--- src/rtl/fetch.sv ---
// Instruction fetch unit: issues sequential word fetches on a req/ack memory
// port, buffers returned words in a 2-entry FIFO and streams {pc, word} to
// decode. A redirect restarts fetch at a new PC, flushing buffered words and
// dropping any response that is still in flight.
//
// Handshakes:
//   imem side  - imem_req/imem_addr are registered and held until the cycle
//                with imem_ack=1; imem_rdata is taken in that same cycle.
//   decode side - insn_valid/insn/insn_pc come straight from the FIFO head
//                registers; a transfer (pop) happens on every rising edge
//                where insn_valid & insn_ready. insn_valid never depends on
//                insn_ready combinationally.
module fetch #(
    parameter logic [31:0] RESET_PC = 32'h0000_0000
) (
    input  logic        clk,
    input  logic        rst_n,
    output logic        imem_req,
    output logic [31:0] imem_addr,
    input  logic        imem_ack,
    input  logic [31:0] imem_rdata,
    input  logic        redirect,
    input  logic [31:0] redirect_pc,
    output logic        insn_valid,
    output logic [31:0] insn,
    output logic [31:0] insn_pc,
    input  logic        insn_ready,
    output logic        fault
);

    typedef enum logic [1:0] {
        ST_IDLE  = 2'd0,
        ST_BUSY  = 2'd1,
        ST_FAULT = 2'd2
    } state_t;

    state_t      state;
    state_t      state_d;
    logic [31:0] pc;
    logic [31:0] pc_d;
    logic [31:0] addr_d;
    logic        drop;
    logic        drop_d;
    logic        fault_d;

    // FIFO: head lives in insn/insn_pc, second entry in tail_*.
    logic [1:0]  count;
    logic [31:0] tail_pc;
    logic [31:0] tail_word;

    logic        pop;
    logic        push;
    logic        flush;
    logic        misaligned;
    logic [1:0]  count_after_pop;

    assign insn_valid      = (count != 2'd0);
    assign pop             = insn_valid & insn_ready;
    assign flush           = redirect;
    assign misaligned      = (redirect_pc[1:0] != 2'b00);
    assign count_after_pop = count - {1'b0, pop};

    // Next-state logic: redirect overrides everything; otherwise issue a new
    // request whenever the FIFO is guaranteed room for its response.
    always_comb begin
        state_d = state;
        pc_d    = pc;
        addr_d  = imem_addr;
        drop_d  = drop;
        fault_d = fault;
        push    = 1'b0;
        if (redirect) begin
            pc_d    = redirect_pc;
            fault_d = misaligned;
            if (state == ST_BUSY && !imem_ack) begin
                // Response still owed: keep the address stable, throw the
                // word away when it arrives, decide where to go after that.
                drop_d = 1'b1;
            end else begin
                drop_d  = 1'b0;
                state_d = misaligned ? ST_FAULT : ST_IDLE;
            end
        end else begin
            case (state)
                ST_IDLE: begin
                    if (count_after_pop < 2'd2) begin
                        state_d = ST_BUSY;
                        addr_d  = pc;
                        pc_d    = pc + 32'd4;
                    end
                end
                ST_BUSY: begin
                    if (imem_ack) begin
                        push   = ~drop;
                        drop_d = 1'b0;
                        if (fault) begin
                            // Misaligned redirect was waiting on this ack.
                            state_d = ST_FAULT;
                        end else if ((count_after_pop + {1'b0, ~drop}) < 2'd2) begin
                            addr_d = pc;
                            pc_d   = pc + 32'd4;
                        end else begin
                            state_d = ST_IDLE;
                        end
                    end
                end
                default: begin
                end
            endcase
        end
    end

    // Control registers: state, pc, request address/strobe, drop and fault.
    always_ff @(posedge clk or negedge rst_n) begin
        if (!rst_n) begin
            state     <= ST_IDLE;
            pc        <= RESET_PC;
            imem_addr <= RESET_PC;
            imem_req  <= 1'b0;
            drop      <= 1'b0;
            fault     <= 1'b0;
        end else begin
            state     <= state_d;
            pc        <= pc_d;
            imem_addr <= addr_d;
            imem_req  <= (state_d == ST_BUSY);
            drop      <= drop_d;
            fault     <= fault_d;
        end
    end

    // FIFO update: flush wins; otherwise shift on pop and write the acked
    // word into the first free slot after any pop.
    always_ff @(posedge clk or negedge rst_n) begin
        if (!rst_n) begin
            count     <= 2'd0;
            insn      <= 32'd0;
            insn_pc   <= 32'd0;
            tail_word <= 32'd0;
            tail_pc   <= 32'd0;
        end else if (flush) begin
            count <= 2'd0;
        end else begin
            case ({push, pop})
                2'b01: begin
                    insn    <= tail_word;
                    insn_pc <= tail_pc;
                    count   <= count - 2'd1;
                end
                2'b10: begin
                    if (count == 2'd0) begin
                        insn    <= imem_rdata;
                        insn_pc <= imem_addr;
                    end else begin
                        tail_word <= imem_rdata;
                        tail_pc   <= imem_addr;
                    end
                    count <= count + 2'd1;
                end
                2'b11: begin
                    if (count == 2'd1) begin
                        insn    <= imem_rdata;
                        insn_pc <= imem_addr;
                    end else begin
                        insn      <= tail_word;
                        insn_pc   <= tail_pc;
                        tail_word <= imem_rdata;
                        tail_pc   <= imem_addr;
                    end
                end
                default: begin
                end
            endcase
        end
    end

endmodule

--- config.mk ---
export PLATFORM = asap7
export DESIGN_NAME = fetch
export DESIGN_NICKNAME = d
export VERILOG_FILES = /design/src/rtl/fetch.sv
export SDC_FILE = /design/constraint.sdc
export NUM_CORES = 1
export LEC_CHECK = 0
export BUFFER_PORTS_ARGS = -buffer_cell BUFx2_ASAP7_75t_R
export CORE_ASPECT_RATIO = 1.5
export CORE_UTILIZATION = 58
export CORNER = BC
export CTS_CLUSTER_DIAMETER = 30
export DETAILED_ROUTE_END_ITERATION = 16
export PLACE_DENSITY = 0.88
export SYNTH_ARGS = -nofsm -noshare
export SYNTH_HDL_FRONTEND = slang
export SYNTH_SLANG_ARGS = --single-unit
--- constraint.sdc ---
# times in ps, capacitances in fF
create_clock -name clk -period 315 [get_ports clk]
set_clock_uncertainty 20 [all_clocks]
set_input_delay 15.75 -clock clk [delete_from_list [all_inputs] [get_ports clk]]
set_output_delay 15.75 -clock clk [all_outputs]
set_load 3 [all_outputs]
After elaboration in Yosys (flattened, before gate mapping)
Cells that the tools add are included.
- add/subtract/negate cells: 5
- magnitude comparators: 2
- equal/unequal tests: 17
- muxes and demuxes: 40
- bitwise gates (word level): 3
- reduce and logical (&&, ||, !) cells: 18
- operators with widths (operator ; count):
    32-bit 2-to-1 mux ; 17
    32-bit one-hot mux with 2 select lines ; 4
    32-bit one-hot mux with 3 select lines ; 2
    32-bit by 3-bit adder with 32-bit output (second input constant) ; 1
    2-bit 2-to-1 mux ; 8
    2-bit inequality test (second input constant) ; 6
    2-bit nonzero test ; 6
    3-bit inequality test (second input constant) ; 3
    3-bit nonzero test ; 3
    2-bit by 1-bit equality test with 1-bit output (second input constant) ; 4
    2-bit one-hot mux with 2 select lines ; 2
    1-bit 2-to-1 mux ; 7
    6-bit AND reduction ; 1
    5-bit AND reduction ; 1
    2-bit equality test (second input constant) ; 2
    2-bit logical NOT ; 2
    2-bit < comparator (second input constant) ; 2
    4-bit AND reduction ; 1
    3-bit by 2-bit inequality test with 1-bit output (second input constant) ; 1
    3-bit AND reduction ; 1
    2-bit by 1-bit adder with 2-bit output ; 1
    2-bit by 1-bit adder with 2-bit output (second input constant) ; 1
    2-bit by 1-bit inequality test with 1-bit output (second input constant) ; 1
    1-bit inverter ; 2
    other kinds (6) ; 6
- bits in registers: 199
- input bits: 69
- output and inout bits: 99
- logic and storage cells: 96

Logic depth before layout (Yosys ltp)
Gate-level depths: netlist of the first run.
- word-level depth: 11
- depth in mapped cells: 9
- depth with buffers taken out: 6

Worst setup path before layout of the first run
Ideal clock, no wire load.
- path kind: reg-to-reg
- start: register pc[2]
- end: register pc[27]
- library setup time: 5.2 ps
- data arrival time: 248.0 ps
- data required time: 289.8 ps
- path slack: 41.8 ps
- cell stages (with the launch flop): 8
- buffers on the path: 1
- period minus slack after synthesis: 273.2 ps
- cells stage by stage: DFFASRHQNx1 > OR4x1 > BUFx6f > OR5x2 > OR3x1 > OR5x1 > AO32x1 > AO21x2
- cells in the longest elaborated chain, start to end: 6
- elaborated cells between the ends (all ways): 7
- those cells by class: add/sub: 1; mux: 6
- ends and longest elaborated chain (item ; line ; source):
    start: declaration ; 39 ; logic [31:0] pc;
    start signal: assignment ; 124 ; pc <= pc_d;
    32-bit by 3-bit adder with 32-bit output * ; 89, 101 ;
    32-bit 2-to-1 mux ; 99 ; end else if ((count_after_pop + {1'b0, ~drop}) < 2'd2) begin
    32-bit 2-to-1 mux ; 96 ; if (fault) begin
    32-bit 2-to-1 mux ; 93 ; if (imem_ack) begin
    32-bit one-hot mux with 2 select lines * ; 84 ; case (state)
    32-bit 2-to-1 mux * ; 72 ; if (redirect) begin
Mark *: on every way between the ends. The rest lies on a longest branch, timed or not. The select of a mux whose other input is x is not followed.
A chain may end at the register's enable or synchronous reset.

Worst setup path after layout of the first run
- start: register count[1]
- end: register pc[29]
- cells in the longest elaborated chain, start to end: 7
- elaborated cells between the ends (all ways): 9
- those cells by class: add/sub: 2; order compare: 2; eq/ne: 2; bitwise: 1; reduce/logical: 2
- ends and longest elaborated chain (item ; line ; source):
    start: declaration ; 47 ; logic [1:0] count;
    start signal: assignment ; 148 ; count <= count - 2'd1;
    start signal: assignment ; 158 ; count <= count + 2'd1;
    2-bit nonzero test ; 57 ; assign insn_valid = (count != 2'd0);
    1-bit bitwise AND ; 58 ; assign pop = insn_valid & insn_ready;
    2-bit by 1-bit subtractor with 2-bit output * ; 61 ; assign count_after_pop = count - {1'b0, pop};
    2-bit by 1-bit adder with 2-bit output ; 99 ;
    2-bit < comparator ; 99 ;
    3-bit by 2-bit inequality test with 1-bit output (no source line) ; n/a ;
    5-bit AND reduction (no source line) * ; n/a ;
Mark *: on every way between the ends. The rest lies on a longest branch, timed or not.

==> summary.md, run 1 <==
| Metric | Value |
|---|---|
| Outcome | `finished clean` |
| Slew HR | `between 50% and 60%` |
| GPL Wtd Cong | `about 0.56` |
| Clock-pin slew on the worst setup and hold paths | `around 13 ps` |
| Clock buffer depth | `2` |
| Register area share after synthesis | `approximately half` |
| HPWL after detailed placement | `between 2000 and 2500 µm` |
| Router iterations before antenna repair | `4` |
| Core area | `246 µm²` |
| Leak Pwr | `roughly 0.11 µW` |
| Root Buffer | `BUFx4` |
| Crit-path cells | `AO21x1, AO32x1, AND2x2, OA21x2, BUFx24, AND4x1, AO221x1, BUFx2` |
| # nets final | `1,748` |
| Slew Viols, Final | `0` |
| Die H | `21.4 µm` |
| Power Density | `about 15,000 mW/mm²` |
| Post-CTS Hold Buffers | `301` |
| Final setup violation count | `0` |
| Skew-Pair Late Insertion Delay | `~64 ps` |
| Die Wd | `between 10 and 15 µm` |
| Peak Freq | `3280 MHz` |
| I/O pins | `168` |
| Synth Warn # | `1` |
| Via/cell ratio | `~6.7` |
| Worst Setup Path Type | `flip-flop to flip-flop` |
| Hold Crit Class | `primary input to asynchronous set/reset pin` |
| Crit Path Max Fanout | `between 40 and 50` |
| CP required | `344 ps` |
| M3 WL | `between 2000 and 2500 µm` |
| Slowest-stage cell, CP | `DFFASRHQNx1` |
| 1st-iter DRT viols | `around 410` |
| Fraction of layout cells with a size suffix above 1 | `approximately 43%` |
| Tmin final | `about 300 ps` |
| Max cap viols | `0` |
| M2 WL | `~1100 µm` |
| Synth Register Bits | `~200` |
| Synth cell types | `34` |
| All-Layer GR Usage | `a little over an eighth` |
| Residual DRC | `0` |
| WL M4 | `around 430 µm` |
| N_diodes | `0` |
| Initial Util | `approximately three fifths` |
| Synth Instances | `about 1,000` |
| Synthesized area | `around 150 µm²` |
| Top sig layer | `M5` |
| Post-CTS Setup Bufs | `0` |
| Final Hold Vio Count | `0` |
| CP Launch Type | `flip-flop` |
| Global-route wire length before repair | `approximately 5600 µm` |
| Max stage delay on crit path | `around 65 ps` |
| Sinks on Clock Net | `about 200` |
| Fill cells | `between 900 and 1,000` |
| Final cycle utilization of the critical path | `between 90% and 100%` |
| Via count | `around 12,000` |
| Critical Path AT | `around 330 ps` |
| Setup TNS | `0 ps` |
| Cell row count | `~70` |
| Routed Antenna Nets | `0` |
| Largest net degree at the start of global routing | `between 60 and 70` |
| Port Buffer Count | `approximately 170` |
| WL per Instance | `1.99 µm` |
| Worst-Margin Slew | `about 160 ps` |
| TritonCTS clock tree | `built` |
| Number of global-route vias before repair | `about 11,000` |
| Area Growth Syn to Fin | `36.0%` |
| Die area | `approximately 320 µm²` |
| H-tree levels | `4` |
| Total power | `2920 µW` |
| Cts repair resizes | `0` |
| Syn avg cell area | `roughly 0.14 µm²` |
| Final wirelength | `3650 µm` |
| Critical path endpoint category | `flip-flop` |
| Inserted Clock Buffers | `17` |
| Peak VDD IR | `a little over 5000 µV` |
| Gr ovfl total | `0` |
| RSZ-0062 raised after global routing | `no` |
## critical path: cells and delay by family (launching register included)
family	cells	cell delay (ps)
buffers and inverters	2	44
flip-flops	1	65
AO/OA/AOI/OAI	4	97
AND/OR/NAND/NOR	2	48
## synthesized netlist by cell type (all sizes together)
| cell type | number | share of area [%] |
|---|---|---|
| AOI21 | 37 | 3.0 |
| AO22 | 6 | 0.54 |
| AO222 | 1 | 0.12 |
| DFFASRHQN | 199 | 52 |
| AO221 | 17 | 1.7 |
| OR5 | 5 | 0.41 |
| AO211 | 1 | 0.16 |
| AND3 | 15 | 0.90 |
| AOI211 | 6 | 0.72 |
| OR4 | 8 | 0.56 |
| OA211 | 69 | 5.5 |
| NOR3 | 2 | 0.22 |
| AND5 | 2 | 0.16 |
| AO21 | 88 | 5.3 |
| BUF | 65 | 3.3 |
| TIEHI | 1 | 0.030 |
| INV | 167 | 5.0 |
| OA21 | 72 | 5.1 |
| OA22 | 1 | 0.10 |
| AO32 | 3 | 0.24 |
| XNOR2 | 4 | 0.44 |
| OAI22 | 1 | 0.10 |
| OR3 | 17 | 1.1 |
| OR2 | 7 | 0.48 |
| NAND2 | 133 | 8.0 |
| AND4 | 8 | 0.56 |
| OAI21 | 6 | 0.48 |
| NOR2 | 47 | 2.8 |
| AND2 | 18 | 1.1 |
## final timing paths
kind / from / to / slack [ps] / cells after the start
max in group asynchronous: rst_n / tail_word[6] / 167 / 6
min reg2reg: insn[4] / insn[4] / 19 / 1
max: count[1] / pc[29] / 10 / 8
max reg2reg: count[1] / pc[29] / 10 / 8
min in group clk: redirect / fault / 5 / 6
min: rst_n / imem_req / 3 / 5
## routing by layer
layer / up-vias / global-route usage (%)
M7: - / 0
M6: 0 / 0
M5: 0 / 3.63
M4: 128 / 2.91
M3: 1135 / 31.0
M2: 6616 / 27.5
M1: 4464 / -
## cell usage in the layout, fill, tap and decap left out, types with 15 or more instances in the layout
| cell | instances |
|---|---|
| INVx1 | 167 |
| OR3x1 | 15 |
| AOI21x1 | 37 |
| NAND2x1 | 133 |
| OA21x2 | 72 |
| AO21x1 | 87 |
| AND3x1 | 15 |
| AO221x1 | 17 |
| DFFASRHQNx1 | 199 |
| BUFx2 | 499 |
| NOR2x1 | 47 |
| AND2x2 | 18 |
| BUFx10 | 16 |
| TIEHIx1 | 199 |
| OA211x2 | 69 |
## cell families (layout without fill, tap and decap cells)
group / Yosys count / count (layout) / share of synthesized area (%)
AOI/OAI and AO/OA: 308 / 308 / 23.0
and+or+nand+nor: 262 / 262 / 16.3
buffers and inverters: 232 / 719 / 8.33
DFF: 199 / 199 / 51.9
xor gates and xnor gates: 4 / 4 / 0.441
other: 1 / 199 / 0.0301
## through the flow
| stage | std cells | util, % | area [µm²] | hold WS [ps] | setup WS [ps] |
|---|---|---|---|---|---|
| after detailed placement | 1471 | 68.4 | 169 | 10.5 | 36.8 |
| after global routing | 1833 | 80.3 | 198 | 1.66 | 1.03 |
| after CTS | 1803 | 79.4 | 196 | -18.7 | 20.2 |
| final | 1833 | 80.3 | 198 | 2.68 | 10.2 |
| after global placement | 1471 | 68.4 | 169 | 10.9 | 38.2 |
| after floorplan | 1204 | - | 154 | -21.2 | 41.8 |
## sequential cells by signal, indices dropped and copies added, names as in the netlist, 2 cells and up
name / cells
tail_word: 32
insn_pc: 32
tail_pc: 32
imem_addr: 32
pc: 32
insn: 32
count: 2
state: 2
## where the power goes
| part | leakage (µW) | internal (µW) | total (µW) | switching, µW |
|---|---|---|---|---|
| sequential | 0.0231 | 1040 | 1220 | 186 |
| clock | 0.00467 | 416 | 753 | 337 |
| combinational | 0.0818 | 446 | 940 | 494 |
## layout make-up
cell class / count / area, µm² / area share (%)
tie cells: 199 / 8.70 / 4.40
flip-flops and latches: 199 / 75.4 / 38.1
well taps: 142 / 4.14 / 2.09
repair buffers: 521 / 39.2 / 19.8
clock inverters: 6 / 0.452 / 0.229
multi-input cells: 574 / 57.8 / 29.2
clock buffers: 25 / 4.68 / 2.37
inverters: 167 / 7.30 / 3.69
Power figures use the tool's default switching activity.
==> run 2, diff against run 1 <==
==> constraint.sdc (replaced) <==
# times in ps, capacitances in fF
create_clock -name clk -period 315 [get_ports clk]
set_clock_uncertainty 20 [all_clocks]
set_input_delay 47.25 -clock clk [delete_from_list [all_inputs] [get_ports clk]]
set_output_delay 47.25 -clock clk [all_outputs]
set_load 3 [all_outputs]
==> summary.md, run 2 (same netlist as run 1, synthesis figures left out) <==
| Metric | Value |
|---|---|
| Number of global-route vias before repair | `roughly 10,000` |
| GPL Wtd Cong | `about 0.58` |
| # nets final | `between 1,500 and 2,000` |
| Die area | `around 320 µm²` |
| Die Wd | `around 15 µm` |
| All-Layer GR Usage | `roughly an eighth` |
| H-tree levels | `4` |
| Final setup violation count | `0` |
| Slew Viols, Final | `0` |
| HPWL after detailed placement | `about 2100 µm` |
| Cts repair resizes | `0` |
| Worst Setup Path Type | `flip-flop to flip-flop` |
| Slew HR | `just under 60%` |
| Clock-pin slew on the worst setup and hold paths | `between 10 and 15 ps` |
| Peak Freq | `about 3500 MHz` |
| Worst-Margin Slew | `132 ps` |
| Port Buffer Count | `approximately 170` |
| Router iterations before antenna repair | `4` |
| WL per Instance | `roughly 1.9 µm` |
| RSZ-0062 raised after global routing | `no` |
| 1st-iter DRT viols | `about 350` |
| Root Buffer | `BUFx4` |
| Power Density | `approximately 15,000 mW/mm²` |
| Leak Pwr | `roughly 0.10 µW` |
| Via/cell ratio | `between 6 and 7` |
| Cell row count | `71` |
| Post-Place Worst Slack | `34.9 ps` |
| Area Growth Syn to Fin | `27.0%` |
| CP required | `~350 ps` |
| Final Hold Vio Count | `0` |
| Routed Antenna Nets | `0` |
| Inserted Clock Buffers | `17` |
| Final cycle utilization of the critical path | `between 90% and 100%` |
| Hold slack | `roughly 1.6 ps` |
| Initial Util | `59.0%` |
| Skew-Pair Late Insertion Delay | `roughly 65 ps` |
| Clock buffer depth | `2` |
| Crit Path Max Fanout | `6` |
| Outcome | `finished clean` |
| Via count | `between 10,000 and 15,000` |
| Peak VDD IR | `about 5500 µV` |
| Register area | `75.4 µm²` |
| Residual DRC | `0` |
| Final wirelength | `3140 µm` |
| Area of the multi-input gates | `57.8 µm²` |
| Setup WS post-layout | `between 20 and 30 ps` |
| TritonCTS clock tree | `built` |
| Core area | `246 µm²` |
| Max cap viols | `0` |
| N_diodes | `0` |
| Reg2Reg Depth | `6` |
| Tmin final | `288 ps` |
| CP Launch Type | `flip-flop` |
| Fin util | `75.0%` |
| Fill cells | `around 1,100` |
| Gr ovfl total | `0` |
| I/O pins | `roughly 170` |
| Setup TNS | `0 ps` |
| Commonest non-fill, non-tap cell in the layout | `BUFx2` |
| Die H | `roughly 21 µm` |
| Critical Path AT | `~330 ps` |
| Largest net degree at the start of global routing | `65` |
| Sinks on Clock Net | `between 150 and 200` |
| Fraction of layout cells with a size suffix above 1 | `36.5%` |
| Hold Crit Class | `primary input to asynchronous set/reset pin` |
| Most frequent cells in the layout | `326 x BUFx2, 199 x DFFASRHQNx1, 199 x TIEHIx1` |
| Global-route wire length before repair | `roughly 5000 µm` |
| Critical path endpoint category | `flip-flop` |
run 2: path summary, 6_finish.rpt:
path	slack, ps	startpoint	to
setup / recovery	27	pc[10]	pc[27]
hold / removal	2	rst_n	tail_pc[16]
setup reg to reg	27	pc[10]	pc[27]
hold reg to reg	19	insn[11]	insn[11]
max in group asynchronous	219	rst_n	pc[28]
min in group clk	3	redirect_pc[24]	pc[24]
run 2: repair_timing:
| item | CTS | global route |
|---|---|---|
| setup buffers | 0 | 0 |
| endpoints found under the hold margin | 138 | 17 |
| hold buffers | 137 | 17 |
run 2: through the flow:
step	total power, µW	instances	area [µm²]
finish	2820	1656	185
global route	2900	1656	185
CTS	2820	1639	184
detailed placement	2030	1472	168
global placement	2020	1472	168
floorplan	1770	1204	154
run 2: power breakdown:
part	total (µW)	switching (µW)	leakage [µW]	internal [µW]
sequential	1220	180	0.0231	1040
clock	752	320	0.00466	432
combinational	848	462	0.0725	387
run 2: worst max-delay path, stage by stage, from the launching register on:
cell and delay, ps:
DFFASRHQNx1 56, OR5x1 43, OR5x2 48, OR3x1 31, OR5x1 39, AO32x1 24, AO21x2 18
run 2: area by class of cell:
class                      instances  area share, %
clock buffer                      29           2.72
clock inverter                     1         0.0395
inverter                         167           3.95
multi-input combinational        574           31.3
sequential                       199           40.8
tap                              142           2.24
tie                              199           4.71
timing repair buffer             345           14.2
run 2: routing by layer:
metal	wire (µm)	share of wire [%]	up-vias	track usage [%]
M7	0	0	-	0
M6	3	0.096	0	0
M5	98	3.1	2	3.20
M4	347	11	98	3.14
M3	1710	54	839	26.8
M2	977	31	5987	25.4
M1	-	-	4111	-
==> run 3, diff against run 2 <==
--- a/config.mk
+++ b/config.mk
@@ -9,6 +9,7 @@
 export CORE_ASPECT_RATIO = 1.5
 export CORE_UTILIZATION = 58
 export CORNER = BC
+export CTS_BUF_LIST = BUFx16f_ASAP7_75t_R
 export CTS_CLUSTER_DIAMETER = 30
 export DETAILED_ROUTE_END_ITERATION = 16
 export PLACE_DENSITY = 0.88
==> summary.md, run 3 (same netlist as run 1, synthesis figures left out) <==
| Metric | Value |
|---|---|
| Die area | `319 µm²` |
| N_diodes | `0` |
| Commonest non-fill, non-tap cell in the layout | `BUFx2` |
| Slowest-stage cell, CP | `DFFASRHQNx1` |
| Sw Share | `around a third` |
| Cts repair resizes | `0` |
| Number of global-route vias before repair | `9,830` |
| Most frequent cells in the layout | `223 x BUFx2, 199 x DFFASRHQNx1, 199 x TIEHIx1` |
| M4 usage | `around 2.7%` |
| P_int | `between 1500 and 2000 µW` |
| WL M4 | `around 320 µm` |
| Power Density | `~16,000 mW/mm²` |
| Final wirelength | `2960 µm` |
| Root Buffer | `BUFx16f` |
| Tmin final | `287 ps` |
| Critical Path AT | `just over 300 ps` |
| Clock power frac | `between 20 and 30%` |
| Cell row count | `just over 70` |
| Largest net degree at the start of global routing | `65` |
| RSZ-0062 raised after global routing | `no` |
| Initial Util | `just under 60%` |
| Via count | `approximately 11,000` |
| Residual DRC | `0` |
| Area Growth Syn to Fin | `22.9%` |
| CP required | `336 ps` |
| Max cap viols | `0` |
| Sequential share of power | `42.1%` |
| Sw Pwr | `a little under 1000 µW` |
| Setup TNS | `0 ps` |
| Cells after DPL | `1,472` |
| Post-CTS Setup Bufs | `0` |
| Fin util | `72.5%` |
| Slew HR | `61.5%` |
| Peak VDD IR | `5760 µV` |
| Design Area, Final | `roughly 180 µm²` |
| Slew Viols, Final | `0` |
| Worst-Margin Slew | `between 100 and 150 ps` |
| Clock-pin slew on the worst setup and hold paths | `10 ps` |
| Register area | `approximately 75 µm²` |
| Hold path cells | `3` |
| Worst Setup Path Type | `flip-flop to flip-flop` |
| M3 WL | `~1600 µm` |
| Via/cell ratio | `approximately 6.7` |
| Critical path endpoint category | `flip-flop` |
| Gr ovfl total | `0` |
| Total power | `2900 µW` |
| WL per Instance | `~1.9 µm` |
| Global-route wire length before repair | `4790 µm` |
| Logic pwr share | `28.1%` |
| Top Usage Layer GRT | `M3` |
| M2 usage | `between 20% and 30%` |
| Area of the multi-input gates | `about 58 µm²` |
| Final cycle utilization of the critical path | `roughly nine tenths` |
| M3 Use GR | `25.0%` |
| Final setup violation count | `0` |
| Post-CTS Hold Buffers | `57` |
| Router iterations before antenna repair | `4` |
| 1st-iter DRT viols | `375` |
| Clock buffer depth | `2` |
| Die H | `between 20 and 25 µm` |
| Reg2Reg Depth | `6` |
| Core area | `approximately 250 µm²` |
| GPL Wtd Cong | `0.576` |
| Routed Antenna Nets | `0` |
| Sinks on Clock Net | `199` |
| Hold Crit Class | `primary input to flip-flop` |
| Skew-Pair Late Insertion Delay | `49 ps` |
| Die Wd | `between 10 and 15 µm` |
| HPWL after detailed placement | `2110 µm` |
| CP Launch Type | `flip-flop` |
| Port Buffer Count | `between 150 and 200` |
| Peak Freq | `around 3500 MHz` |
| Fraction of layout cells with a size suffix above 1 | `31.7%` |
| Outcome | `finished clean` |
| Final Hold Vio Count | `0` |
| Crit Path Max Fanout | `6` |
| Leak Pwr | `~0.097 µW` |
| Max stage delay on crit path | `about 54 ps` |
| Post-DP Area | `about 170 µm²` |
| # nets final | `roughly 1,500` |
| Inserted Clock Buffers | `17` |
| Fill cells | `1,214` |
| H-tree levels | `4` |
| TritonCTS clock tree | `built` |
| I/O pins | `168` |
| CP most frequent cell | `OR5x1` |
| M2 WL | `~950 µm` |
| Crit-path cells | `OR5x1, OR5x2, OR3x1, OR5x1, AO32x1, AO21x2` |
| Final std cells w/o fill | `about 1,600` |
| All-Layer GR Usage | `a little under an eighth` |
run 3: per-stage QoR:
step                      hold slack [ps]  setup WS [ps]
after floorplan                      10.3           41.8
after detailed placement             19.3           34.9
after global routing                 1.27           22.9
after CTS                           0.105           29.1
final                                3.58           28.3
after global placement               19.1           37.8
run 3: final cells by class:
type                       instances  area share (%)
clock buffer                      17            3.05
clock inverter                    13           0.383
inverter                         167            4.09
multi-input combinational        574            32.4
sequential                       199            42.2
tap                              142            2.32
tie                              199            4.87
timing repair buffer             248            10.7
run 3: metal layers:
metal	vias to the layer above	share of wire (%)
M1	3917	-
M2	5752	32
M3	737	54
M4	99	11
M5	0	3.2
M6	0	0
M7	-	0
run 3: final timing paths:
path / start / to / slack (ps)
worst max-delay path: pc[10] / pc[27] / 28
worst min-delay path: redirect_pc[3] / pc[3] / 4
worst max register to register: pc[10] / pc[27] / 28
worst min register to register: insn[21] / insn[21] / 19
max in group asynchronous: rst_n / tail_word[0] / 174
min in group asynchronous: rst_n / fault / 13
run 3: critical path, delay by kind of cell, from the launching register on:
| family | cells | cell delay [ps] |
|---|---|---|
| AOI/OAI and AO/OA | 2 | 42 |
| DFF | 1 | 54 |
| and+or+nand+nor | 4 | 161 |
run 3: power by group through the flow:
stage                     registers (µW)  clock network (µW)  logic [µW]
after global placement              1230                   0         792
after CTS                           1220                 868         818
after detailed placement            1240                   0         799
after global routing                1230                 898         853
final                               1220                 862         815
after floorplan                     1210                   0         563
